==> src/rtl/coin_pulse_gen.sv <==
// Coin acceptor front end: synchronizes and debounces three coin sensors, then
// issues one clean, mutually exclusive N/D/Q pulse per accepted coin.
module coin_pulse_gen #(
    parameter int unsigned DEBOUNCE_CYCLES = 4,
    parameter int unsigned HOLDOFF_CYCLES  = 1
) (
    input  logic clk,
    input  logic rst_n,
    input  logic coin_n_raw,
    input  logic coin_d_raw,
    input  logic coin_q_raw,
    input  logic enable,
    output logic N,
    output logic D,
    output logic Q,
    output logic reject,
    output logic busy
);

    localparam int unsigned DBW = (DEBOUNCE_CYCLES > 1) ? $clog2(DEBOUNCE_CYCLES) : 1;
    localparam int unsigned HW  = (HOLDOFF_CYCLES > 0) ? $clog2(HOLDOFF_CYCLES + 1) : 1;
    localparam logic [DBW-1:0] DB_LAST   = DBW'(DEBOUNCE_CYCLES - 1);
    localparam logic [HW-1:0]  HOLD_INIT = HW'(HOLDOFF_CYCLES);

    typedef enum logic {
        ST_IDLE,
        ST_HOLD
    } state_e;

    // Bit 0 nickel, bit 1 dime, bit 2 quarter throughout.
    logic [2:0]          raw;
    logic [2:0]          sync1_q;
    logic [2:0]          sync2_q;
    logic [2:0]          stable_q;
    logic [2:0]          stable_d;
    logic [2:0]          stable_dly_q;
    logic [2:0][DBW-1:0] db_cnt_q;
    logic [2:0][DBW-1:0] db_cnt_d;
    logic [2:0]          ev;
    logic                ev_any;
    logic                ev_single;
    state_e              state_q;
    state_e              state_d;
    logic [HW-1:0]       hold_q;
    logic [HW-1:0]       hold_d;
    logic [2:0]          pulse_q;
    logic [2:0]          pulse_d;
    logic                reject_q;
    logic                reject_d;

    assign raw = {coin_q_raw, coin_d_raw, coin_n_raw};

    always_ff @(posedge clk or negedge rst_n) begin
        if (!rst_n) begin
            sync1_q      <= '0;
            sync2_q      <= '0;
            stable_q     <= '0;
            stable_dly_q <= '0;
            db_cnt_q     <= '0;
        end else begin
            sync1_q      <= raw;
            sync2_q      <= sync1_q;
            stable_q     <= stable_d;
            stable_dly_q <= stable_q;
            db_cnt_q     <= db_cnt_d;
        end
    end

    // The level flips on the DEBOUNCE_CYCLES-th consecutive differing sample.
    always_comb begin
        stable_d = stable_q;
        db_cnt_d = '0;
        for (int unsigned i = 0; i < 3; i++) begin
            if (sync2_q[i] != stable_q[i]) begin
                if (db_cnt_q[i] == DB_LAST) begin
                    stable_d[i] = sync2_q[i];
                end else begin
                    db_cnt_d[i] = db_cnt_q[i] + DBW'(1);
                end
            end
        end
    end

    assign ev        = stable_q & ~stable_dly_q;
    assign ev_any    = |ev;
    assign ev_single = $onehot(ev);

    always_ff @(posedge clk or negedge rst_n) begin
        if (!rst_n) begin
            state_q  <= ST_IDLE;
            hold_q   <= '0;
            pulse_q  <= '0;
            reject_q <= 1'b0;
        end else begin
            state_q  <= state_d;
            hold_q   <= hold_d;
            pulse_q  <= pulse_d;
            reject_q <= reject_d;
        end
    end

    always_comb begin
        state_d = state_q;
        hold_d  = hold_q;
        case (state_q)
            ST_IDLE: begin
                if (enable && ev_single && (HOLDOFF_CYCLES != 0)) begin
                    state_d = ST_HOLD;
                    hold_d  = HOLD_INIT;
                end
            end
            ST_HOLD: begin
                hold_d = hold_q - HW'(1);
                if (hold_q == HW'(1)) begin
                    state_d = ST_IDLE;
                end
            end
            default: begin
                state_d = ST_IDLE;
                hold_d  = '0;
            end
        endcase
    end

    always_comb begin
        pulse_d  = '0;
        reject_d = 1'b0;
        case (state_q)
            ST_IDLE: begin
                if (enable && ev_single) begin
                    pulse_d = ev;
                end else if (ev_any) begin
                    reject_d = 1'b1;
                end
            end
            ST_HOLD: reject_d = ev_any;
            default: reject_d = 1'b0;
        endcase
    end

    assign N      = pulse_q[0];
    assign D      = pulse_q[1];
    assign Q      = pulse_q[2];
    assign reject = reject_q;
    assign busy   = (state_q == ST_HOLD);

endmodule

==> config.mk <==
export PLATFORM = asap7
export DESIGN_NAME = coin_pulse_gen
export DESIGN_NICKNAME = d
export VERILOG_FILES = /design/src/rtl/coin_pulse_gen.sv
export SDC_FILE = /design/constraint.sdc
export NUM_CORES = 1
export LEC_CHECK = 0
export BUFFER_PORTS_ARGS = -buffer_cell BUFx2_ASAP7_75t_R
export CAP_MARGIN = 0
export CORE_ASPECT_RATIO = 0.7
export CORE_MARGIN = 1
export CORE_UTILIZATION = 46
export CORNER = BC
export DETAILED_ROUTE_END_ITERATION = 6
export PLACE_DENSITY = 0.73
export SYNTH_ARGS = -nofsm -noshare
export SYNTH_HDL_FRONTEND = slang
export SYNTH_SLANG_ARGS = --single-unit
==> constraint.sdc <==
# times in ps, capacitances in fF
create_clock -name clk -period 160 [get_ports clk]
set_input_delay 16 -clock clk [delete_from_list [all_inputs] [get_ports clk]]
set_output_delay 16 -clock clk [all_outputs]
set_load 1 [all_outputs]
==> results of run 1 <==
## flip-flops by register name, summed over array words and instances, names as in the netlist
name,cells
sync1_q,3
busy,1
reject,1
stable_dly_q,3
db_cnt_q,6
sync2_q,3
pulse_q,3
hold_q,1
stable_q,3
## what timing repair did
action                                 CTS  global route
endpoints found under the hold margin   27             0
setup endpoints to repair                0             0
hold buffers                            12             0
## cells by family (layout without fill, tap and decap cells)
| logic type | count (synthesis) | count (layout) |
|---|---|---|
| AO/OA/AOI/OAI | 4 | 4 |
| XOR/XNOR | 6 | 6 |
| adder cells (fa/ha/maj) | 1 | 1 |
| buffers and inverters | 11 | 37 |
| flip-flops | 24 | 24 |
| other | 1 | 24 |
| AND/OR/NAND/NOR | 25 | 25 |
## layout make-up
class	count	area, sq um
Timing Repair Buffer	22	1.60
Sequential cell	24	9.10
Fill cell	139	10.2
Tie cell	24	1.05
Inverter	11	0.598
Multi-Input combinational cell	36	4.34
Clock buffer	4	0.394
Tap cell	32	0.933
## synth_stat cells
library cell and n:
TIEHIx1 1, NOR2x1 7, OAI21x1 1, INVx5 1, NAND2x1 2, INVx3 2
AOI21x1 3, OR5x1 1, OR4x1 1, MAJx2 1, AND4x2 1, AND5x2 2
DFFASRHQNx1 24, INVx1 8, AND2x2 9, XOR2x2 6, NAND2x2 2
## power breakdown
part | switching, mW | internal, mW
Sequential | 0.0679 | 0.310
Combinational | 0.137 | 0.171
Clock | 0.0646 | 0.0537
Total | 0.269 | 0.534
## cell usage in the layout, fill, tap and decap left out
cell	n
NAND2x2	2
DFFASRHQNx1	24
AND4x2	1
BUFx8	1
XOR2x2	6
AND2x2	9
TIEHIx1	24
OR5x1	1
MAJx2	1
INVx3	2
NOR2x1	7
AOI21x1	3
OAI21x1	1
INVx5	1
BUFx2	25
NAND2x1	2
OR4x1	1
INVx1	8
AND5x2	2
## stage by stage
stage / cell area (sq um) / total power [mW] / hold WS (ps) / util / setup slack, ps
6_report: 18.0 / 0.803 / 1.38 / 0.638 / 16.5
2_1_floorplan: 15.1 / 0.643 / -0.903 / - / 25.9
3_3_place_gp: 16.8 / 0.680 / 17.0 / 0.593 / 24.5
5_1_grt: 18.0 / 0.832 / 0.914 / 0.638 / 14.6
4_1_cts: 18.0 / 0.809 / 1.04 / 0.638 / 16.3
3_5_place_dp: 16.8 / 0.688 / 17.1 / 0.593 / 21.3
## path summary, 6_finish.rpt
| path | startpoint | to | slack [ps] | cells past startpoint |
|---|---|---|---|---|
| min in group clk | enable | pulse_q[2]$_DFF_PN0_ | 10 | 3 |
| worst min register to register | sync1_q[0]$_DFF_PN0_ | sync2_q[0]$_DFF_PN0_ | 31 | 1 |
| worst max-delay path | stable_q[0]$_DFFE_PN0P_ | hold_q$_DFFE_PN0P_ | 16 | 4 |
| max in group asynchronous | rst_n | stable_q[0]$_DFFE_PN0P_ | 114 | 4 |
| worst max register to register | stable_q[0]$_DFFE_PN0P_ | hold_q$_DFFE_PN0P_ | 16 | 4 |
| worst min-delay path | rst_n | db_cnt_q[4]$_DFF_PN0_ | 1 | 3 |
## worst min-delay path, cell delays in order
cell and delay [ps]:
BUFx2 10, BUFx2 11, BUFx2 23
## routing by layer
metal | wire length [um] | track usage
M7 | 0 | 0
M6 | 0 | 0
M5 | 3 | 0.0136
M4 | 15 | 0.0269
M3 | 83 | 0.0936
M2 | 63 | 0.0831
==> metrics.cfg, run 1 <==
[critical_path]
startpoint_type = flop
max_stage_delay_ps = 57
cp_max_fo = 4
path_buf_inv = 1
crit_arrival_ps = 166
crit_path_top_delay_cell = DFFASRHQNx1
critPathRequiredTime_ps = 183
cp_top_family = simple AND/OR/NAND/NOR gates
crit_chain = INVx5, NAND2x2, AND5x2, OR5x1
cp-end-kind = flop
crit_type = flop to flop

[floorplanning]
fp.coreArea_sq_um = 28.2
ios = 11
die-area_sq_um = 57.1
die_w_um = 8.61
rows = 16
die_h_um = 6.63
start_util = 0.499

[synth]
yosysTopAreaCell = DFFASRHQNx1
synth_comb_area_leader = simple AND/OR/NAND/NOR gates
synth_area_sq_um = 14.1
synth-simple-area-share = 0.198
ys_seq_area_frac = 0.646
ys_seq_elements = 24
synthCells = 72
synth_adder_area_share = 0.00932
syn_avg_cell_area_sq_um = 0.196
synth_compound_area_frac = 0.0331
synth.distinct_cells = 17
synth_warnings = 1
synth_top_area_share = 0.646
synth-xor-area-share = 0.0683
synthTopCellsByArea = DFFASRHQNx1, XOR2x2, AND2x2

[clock_tree]
ctsRootBufferMaster = BUFx2
cts_tree = done
cts.sinks = 24
clockBufferDepth = 2
h-tree-depth = 1
cts_setup_buffers = 0
clk_pin_slew_ps = 29
cts_resized = 0
numCtsBuffers = 3
insertion_delay_ps = 36

[timing]
post-route-period-util = 0.897
period_minus_slack_ps = 144
setup_viol = 0
drv_slew = 0
fin_worst_skew_ps = 3.90
rsz0062_at_grt = false
fmax_mhz = 6970
worst_pin_slew_ps = 41.1
relSlewSlack = 0.872
fin_tns_setup_ps = 0
hold_viol_final = 0

[placed_design]
dp_cells = 137
port_buffers = 10
dp_hpwl_um = 127
place.gp.congestion = 0.477

[layout]
drive_gt1_frac = 0.413
nets = 128
fin_cells = 153
n_antenna_cell = 0
area_delta_synth_final_pct = 28.0

[drt]
drcViolationCount = 0
dr_total_vias = 735
drt-initial-drc-count = 18
routed_via_density = 4.80
wl_per_cell_um = 1.08
firstDrtPassIters = 3
totalWireLength_um = 165
ant_nets = 0

[power]
leakage_nw = 7.89
power_density_mw_per_mm2 = 44600
irDropWorstVdd_uv = 7960

[global_route]
grt_start_max_net_pins = 14
track_usage = 0.0442
grt_pass1_wl_um = 315
overflow = 0
grt_pass1_vias = 732

[run]
max_cap_viol_count = 0

[run_status]
status = finished clean

[worst_hold_path]
hold_class = input pin to async pin

No activity file was read; power rests on OpenSTA's default activity.
==> run 2: changes to the inputs <==
--- a/config.mk
+++ b/config.mk
@@ -7,7 +7,7 @@
 export LEC_CHECK = 0
 export BUFFER_PORTS_ARGS = -buffer_cell BUFx2_ASAP7_75t_R
 export CAP_MARGIN = 0
-export CORE_ASPECT_RATIO = 0.7
+export CORE_ASPECT_RATIO = 1.4
 export CORE_MARGIN = 1
 export CORE_UTILIZATION = 46
 export CORNER = BC
==> run 2 against run 1 <==
  * Final cell count grew 9.8%
  * Register-to-register slack gained 4 ps
  * Maximum frequency grew 2.7%
  * Clock skew shrank 0.83 ps
  * Wire length grew 5.5%
  * Via count shrank 1.5%
  * Critical path depth is the same
  * Sequential power is essentially flat
  * Count of clock-buffer cells in the layout is the same
  * Flip-flop and latch count is the same
  * Core utilization grew 0.31 points
  * Die area is essentially flat
  * Critical endpoint unchanged
==> metrics.cfg, run 2 (same netlist as run 1, synthesis figures left out) <==
[critical_path]
r2r-start = stable_q[0]$_DFFE_PN0P_
startpoint_type = flop
crit_type = flop to flop
crit_arrival_ps = 166  ; about the same
path_buf_inv = 1  ; unchanged
crit_chain = INVx5, NAND2x2, AND5x2, OR5x1
crit_end = hold_q$_DFFE_PN0P_
r2r_setup_slack_ps = 20  ; +4 ps
cp_top_family = simple AND/OR/NAND/NOR gates
cp-end-kind = flop
ff2ff_path_depth = 4  ; unchanged
critPathLaunch = stable_q[0]$_DFFE_PN0P_
critPathRequiredTime_ps = 186  ; +3 ps
r2r-end = hold_q$_DFFE_PN0P_
cp.depth = 4  ; unchanged
crit_path_top_delay_cell = DFFASRHQNx1
max_stage_delay_ps = 57  ; about the same
cp_max_fo = 4  ; unchanged

[global_route]
grt_pass1_wl_um = 317  ; +0.63%
track_usage = 0.0452  ; +0.00103
overflow = 0  ; unchanged
grt_pass1_vias = 756  ; +3.3%
grt_start_max_net_pins = 17  ; +3

[timing]
drv_slew = 0  ; unchanged
setup_viol = 0  ; unchanged
fin_tns_setup_ps = 0  ; unchanged
post-route-period-util = 0.874  ; -0.0234
relSlewSlack = 0.847  ; -0.0243
setup_ws_ps = 20.2  ; +3.74 ps
hold_viol_final = 0  ; unchanged
fmax_mhz = 7150  ; +2.7%
rsz0062_at_grt = false
fin_worst_skew_ps = 3.08  ; -0.827 ps
worst_pin_slew_ps = 48.8  ; +7.77 ps
period_minus_slack_ps = 140  ; -3.74 ps

[placed_design]
port_buffers = 10  ; unchanged
post-place-ws_ps = 22.3  ; +0.926 ps
dp_hpwl_um = 134  ; +5.7%
place.gp.congestion = 0.478  ; +0.10%

[layout]
drive_gt1_frac = 0.418  ; +0.00481
final_common_cell = BUFx2
area_delta_synth_final_pct = 31.4
n_antenna_cell = 0  ; unchanged
largest_register_ffs = 6  ; unchanged
nFillCells = 151  ; +8.6%
nets = 129  ; +0.78%
largest_register = db_cnt_q
final_cell_mix = BUFx2, DFFASRHQNx1, TIEHIx1

[run_status]
status = finished clean

[clock_tree]
cts_setup_buffers = 0  ; unchanged
hold_buffers = 13  ; +1
ctsRootBufferMaster = BUFx2
cts_resized = 0  ; unchanged
insertion_delay_ps = 35  ; about the same
numCtsBuffers = 3  ; unchanged
clk_pin_slew_ps = 29  ; about the same
cts_tree = done
h-tree-depth = 1  ; unchanged
clockBufferDepth = 2  ; unchanged
cts.sinks = 24  ; unchanged

[power]
leakage_nw = 7.93  ; +0.55%
power_density_mw_per_mm2 = 43500  ; -2.4%
irDropWorstVdd_uv = 16500  ; +110%

[floorplanning]
die_h_um = 8.55  ; +29%
fp.coreArea_sq_um = 28.8  ; +2.2%
rows = 23  ; +7
ios = 11  ; unchanged
die-area_sq_um = 57.1  ; about the same
start_util = 0.488  ; -0.0106
die_w_um = 6.68  ; -22%

[drt]
totalWireLength_um = 174  ; +5.5%
wl_per_cell_um = 1.04  ; -4.0%
drt-initial-drc-count = 3  ; -15
ant_nets = 0  ; unchanged
firstDrtPassIters = 2  ; -1
drcViolationCount = 0  ; unchanged
dr_total_vias = 724  ; -1.5%
routed_via_density = 4.31  ; -10%

[run]
max_cap_viol_count = 0  ; unchanged

[worst_hold_path]
hold_class = input pin to flop

## run 2: cell types whose count changed in the layout (fill, tap and decap cells not counted)
cell   previous run  this run
BUFx2            25        26
## run 2: metrics by stage
step | hold WS [ps] | std cells | utilization | cell area, sq um | total power [mW]
after floorplan | -0.903 | 95 | - | 15.1 | 0.643
after global placement | 17.1 | 151 | 0.595 | 17.2 | 0.680
after detailed placement | 17.1 | 151 | 0.595 | 17.2 | 0.689
after CTS | 8.60 | 168 | 0.642 | 18.5 | 0.810
after global routing | 7.71 | 168 | 0.642 | 18.5 | 0.832
final | 8.09 | 168 | 0.642 | 18.5 | 0.805
## run 2: power by group
group | switching (mW) | leakage (nW) | internal, mW
clock network | 0.0657 | 0.283 | 0.0538
registers | 0.0683 | 2.76 | 0.310
logic | 0.136 | 4.89 | 0.171
## run 2: tightest hold or removal path, delay by kind of cell
kind,cells,cell delay (ps)
and+or+nand+nor,2,32
buffers and inverters,1,10
## run 2: layout make-up
| class | count | area (sq um) | share of cell area |
|---|---|---|---|
| inverters | 11 | 0.598 | 0.0323 |
| flip-flops and latches | 24 | 9.10 | 0.492 |
| clock buffers | 4 | 0.394 | 0.0213 |
| well taps | 46 | 1.34 | 0.0725 |
| repair buffers | 23 | 1.68 | 0.0906 |
| multi-input cells | 36 | 4.34 | 0.235 |
| tie cells | 24 | 1.05 | 0.0567 |
## run 2: metal layers
metal,track usage,vias up,routed length [um]
M2,0.0839,396,59
M7,0,-,0
M1,-,297,-
M6,0,0,0
M5,0.0138,0,2
M4,0.0205,5,14
M3,0.102,26,97
## run 2: worst min path at each step
stage / slack (ps) / endpoint / cells after the start / from
after floorplan: -0.9 / busy$_DFF_PN0_ / 0 / rst_n
after global placement: 17 / sync1_q[1]$_DFF_PN0_ / 1 / coin_d_raw
after detailed placement: 17 / sync1_q[1]$_DFF_PN0_ / 1 / coin_d_raw
after CTS: 9 / stable_dly_q[1]$_DFF_PN0_ / 4 / rst_n
after global routing: 8 / pulse_q[2]$_DFF_PN0_ / 3 / enable
final: 8 / pulse_q[2]$_DFF_PN0_ / 3 / enable
==> run 3: changes to the inputs <==
--- a/config.mk
+++ b/config.mk
@@ -5,7 +5,7 @@
 export SDC_FILE = /design/constraint.sdc
 export NUM_CORES = 1
 export LEC_CHECK = 0
-export BUFFER_PORTS_ARGS = -buffer_cell BUFx2_ASAP7_75t_R
+export BUFFER_PORTS_ARGS = -buffer_cell BUFx4_ASAP7_75t_R
 export CAP_MARGIN = 0
 export CORE_ASPECT_RATIO = 1.4
 export CORE_MARGIN = 1
@@ -13,6 +13,7 @@
 export CORNER = BC
 export DETAILED_ROUTE_END_ITERATION = 6
 export PLACE_DENSITY = 0.73
+export SKIP_LAST_GASP = 1
 export SYNTH_ARGS = -nofsm -noshare
 export SYNTH_HDL_FRONTEND = slang
 export SYNTH_SLANG_ARGS = --single-unit
==> run 3 against run 2 <==
  * Maximum frequency is 0.56% lower
  * Die area did not move
  * Largest power group unchanged
  * Core utilization shrank 0.86 points
  * Register-to-register slack about the same
  * Critical endpoint unchanged
  * Combinational power rose by 3%
  * Largest cell class unchanged
  * Clock skew down 0.40 ps
  * Final cell count shrank 3.6%
  * Count of clock-buffer cells in the layout down 1
  * First-iteration DRC count increased to 5.0 times the previous value
  * Power down 3.1%
  * Via count shrank 1.4%
==> metrics.cfg, run 3 (same netlist as run 1, synthesis figures left out) <==
[run_status]
status = finished clean

[placed_design]
port_buffers = 10  ; unchanged
dp_hpwl_um = 124  ; -7.2%
place.gp.congestion = 0.467  ; -2.2%
post_dp_cell_area_sq_um = 17.5  ; +1.7%
post-place-ws_ps = 21.4  ; -0.868 ps

[floorplanning]
rows = 23  ; unchanged
start_util = 0.488  ; unchanged
die-area_sq_um = 57.1  ; unchanged
die_h_um = 8.55  ; unchanged
ios = 11  ; unchanged
fp.coreArea_sq_um = 28.8  ; unchanged
die_w_um = 6.68  ; unchanged

[timing]
fin_tns_setup_ps = 0  ; unchanged
fmax_mhz = 7110  ; -0.56%
setup_ws_ps = 19.4  ; -0.791 ps
post-route-period-util = 0.879  ; +0.00495
period_minus_slack_ps = 141  ; +0.791 ps
relSlewSlack = 0.768  ; -0.0792
rsz0062_at_grt = false
drv_slew = 0  ; unchanged
setup_viol = 0  ; unchanged
hold_viol_final = 0  ; unchanged
fin_worst_skew_ps = 2.68  ; -0.395 ps
worst_pin_slew_ps = 74.2  ; +25.4 ps

[power]
internal_power_mw = 0.516  ; -3.5%
p_total_mw = 0.780  ; -3.1%
combPwrFrac = 0.406  ; +0.024
leakage_nw = 7.89  ; -0.55%
p_sw_mw = 0.264  ; -2.3%
power_density_mw_per_mm2 = 42700  ; -1.8%
seqPwrFrac = 0.484  ; +0.014
swShare = 0.339  ; +0.00276
irDropWorstVdd_uv = 16600  ; +0.53%
clkPwrFrac = 0.110  ; -0.038

[critical_path]
startpoint_type = flop
path_buf_inv = 1  ; unchanged
crit_chain = INVx5, NAND2x2, AND5x2, OR5x1
critPathRequiredTime_ps = 184  ; about the same
cp_top_family = simple AND/OR/NAND/NOR gates
cp_max_fo = 4  ; unchanged
cp-end-kind = flop
crit_path_top_delay_cell = DFFASRHQNx1
crit_arrival_ps = 165  ; about the same
crit_type = flop to flop
max_stage_delay_ps = 56  ; about the same

[layout]
fin_util = 0.633  ; -0.00859
final_cell_mix = DFFASRHQNx1, TIEHIx1, BUFx2
multi_input_area_sq_um = 4.34  ; unchanged
largest_register = db_cnt_q
n_antenna_cell = 0  ; unchanged
final_area_sq_um = 18.3  ; -1.3%
nets = 124  ; -3.9%
area_delta_synth_final_pct = 29.6
nFillCells = 161  ; +6.6%
ff_latch_area_sq_um = 9.10  ; unchanged
largest_register_ffs = 6  ; unchanged
drive_gt1_frac = 0.388  ; -0.0301

[clock_tree]
cts.sinks = 24  ; unchanged
h-tree-depth = 1  ; unchanged
clk_pin_slew_ps = 26  ; -3 ps
hold_buffers = 8  ; -5
cts_tree = done
numCtsBuffers = 3  ; unchanged
clockBufferDepth = 2  ; unchanged
cts_setup_buffers = 0  ; unchanged
cts_resized = 0  ; unchanged
ctsRootBufferMaster = BUFx2
insertion_delay_ps = 34  ; about the same

[global_route]
overflow = 0  ; unchanged
grt_pass1_wl_um = 293  ; -7.6%
track_usage = 0.0413  ; -0.00398
grt_start_max_net_pins = 25  ; +8
grt_pass1_vias = 736  ; -2.6%

[run]
max_cap_viol_count = 0  ; unchanged

[drt]
routed_via_density = 4.41  ; +2.3%
drt-initial-drc-count = 15  ; +12
totalWireLength_um = 160  ; -8.0%
dr_total_vias = 714  ; -1.4%
drcViolationCount = 0  ; unchanged
ant_nets = 0  ; unchanged
firstDrtPassIters = 2  ; unchanged
wl_per_cell_um = 0.988  ; -4.6%

[worst_hold_path]
hold_class = input pin to flop

run 3: worst reg2reg max path: stages (launching register included):
cell and delay, ps:
DFFASRHQNx1 56, INVx5 11, NAND2x2 15, AND5x2 32, OR5x1 16
run 3: layout make-up:
type                            instances  share of cell area
Timing Repair Buffer                   18              0.0879
Sequential cell                        24               0.498
Multi-Input combinational cell         36               0.238
Tap cell                               46              0.0735
Inverter                               11              0.0327
Clock buffer                            3              0.0120
Tie cell                               24              0.0575
run 3: power groups by stage:
stage | clock network [mW] | logic (mW) | registers (mW)
6_report | 0.0857 | 0.317 | 0.378
5_1_grt | 0.0923 | 0.332 | 0.382
4_1_cts | 0.0873 | 0.319 | 0.379
3_5_place_dp | 0 | 0.313 | 0.386
3_3_place_gp | 0 | 0.308 | 0.383
2_1_floorplan | 0 | 0.263 | 0.380
run 3: worst paths after layout:
kind / from / to / slack (ps) / depth (start not counted)
setup / recovery: stable_q[0]$_DFFE_PN0P_ / hold_q$_DFFE_PN0P_ / 19 / 4
hold / removal: coin_d_raw / sync1_q[1]$_DFF_PN0_ / 7 / 3
setup reg to reg: stable_q[0]$_DFFE_PN0P_ / hold_q$_DFFE_PN0P_ / 19 / 4
hold reg to reg: sync1_q[2]$_DFF_PN0_ / sync2_q[2]$_DFF_PN0_ / 32 / 1
max in group asynchronous: rst_n / stable_q[1]$_DFFE_PN0P_ / 127 / 3
min in group asynchronous: rst_n / sync1_q[1]$_DFF_PN0_ / 14 / 3
run 3: routing by layer:
layer | GRT usage | wire, um | vias up
M1 | - | - | 286
M2 | 0.0768 | 52 | 397
M3 | 0.0893 | 87 | 26
M4 | 0.0175 | 15 | 5
M5 | 0.0184 | 3 | 0
M6 | 0 | 0 | 0
M7 | 0 | 0 | -
run 3: metrics by stage:
stage | hold slack, ps | std cells
2_1_floorplan | -0.903 | 95
3_3_place_gp | 22.3 | 151
3_5_place_dp | 22.3 | 151
4_1_cts | 6.06 | 162
5_1_grt | 5.31 | 162
6_report | 6.72 | 162
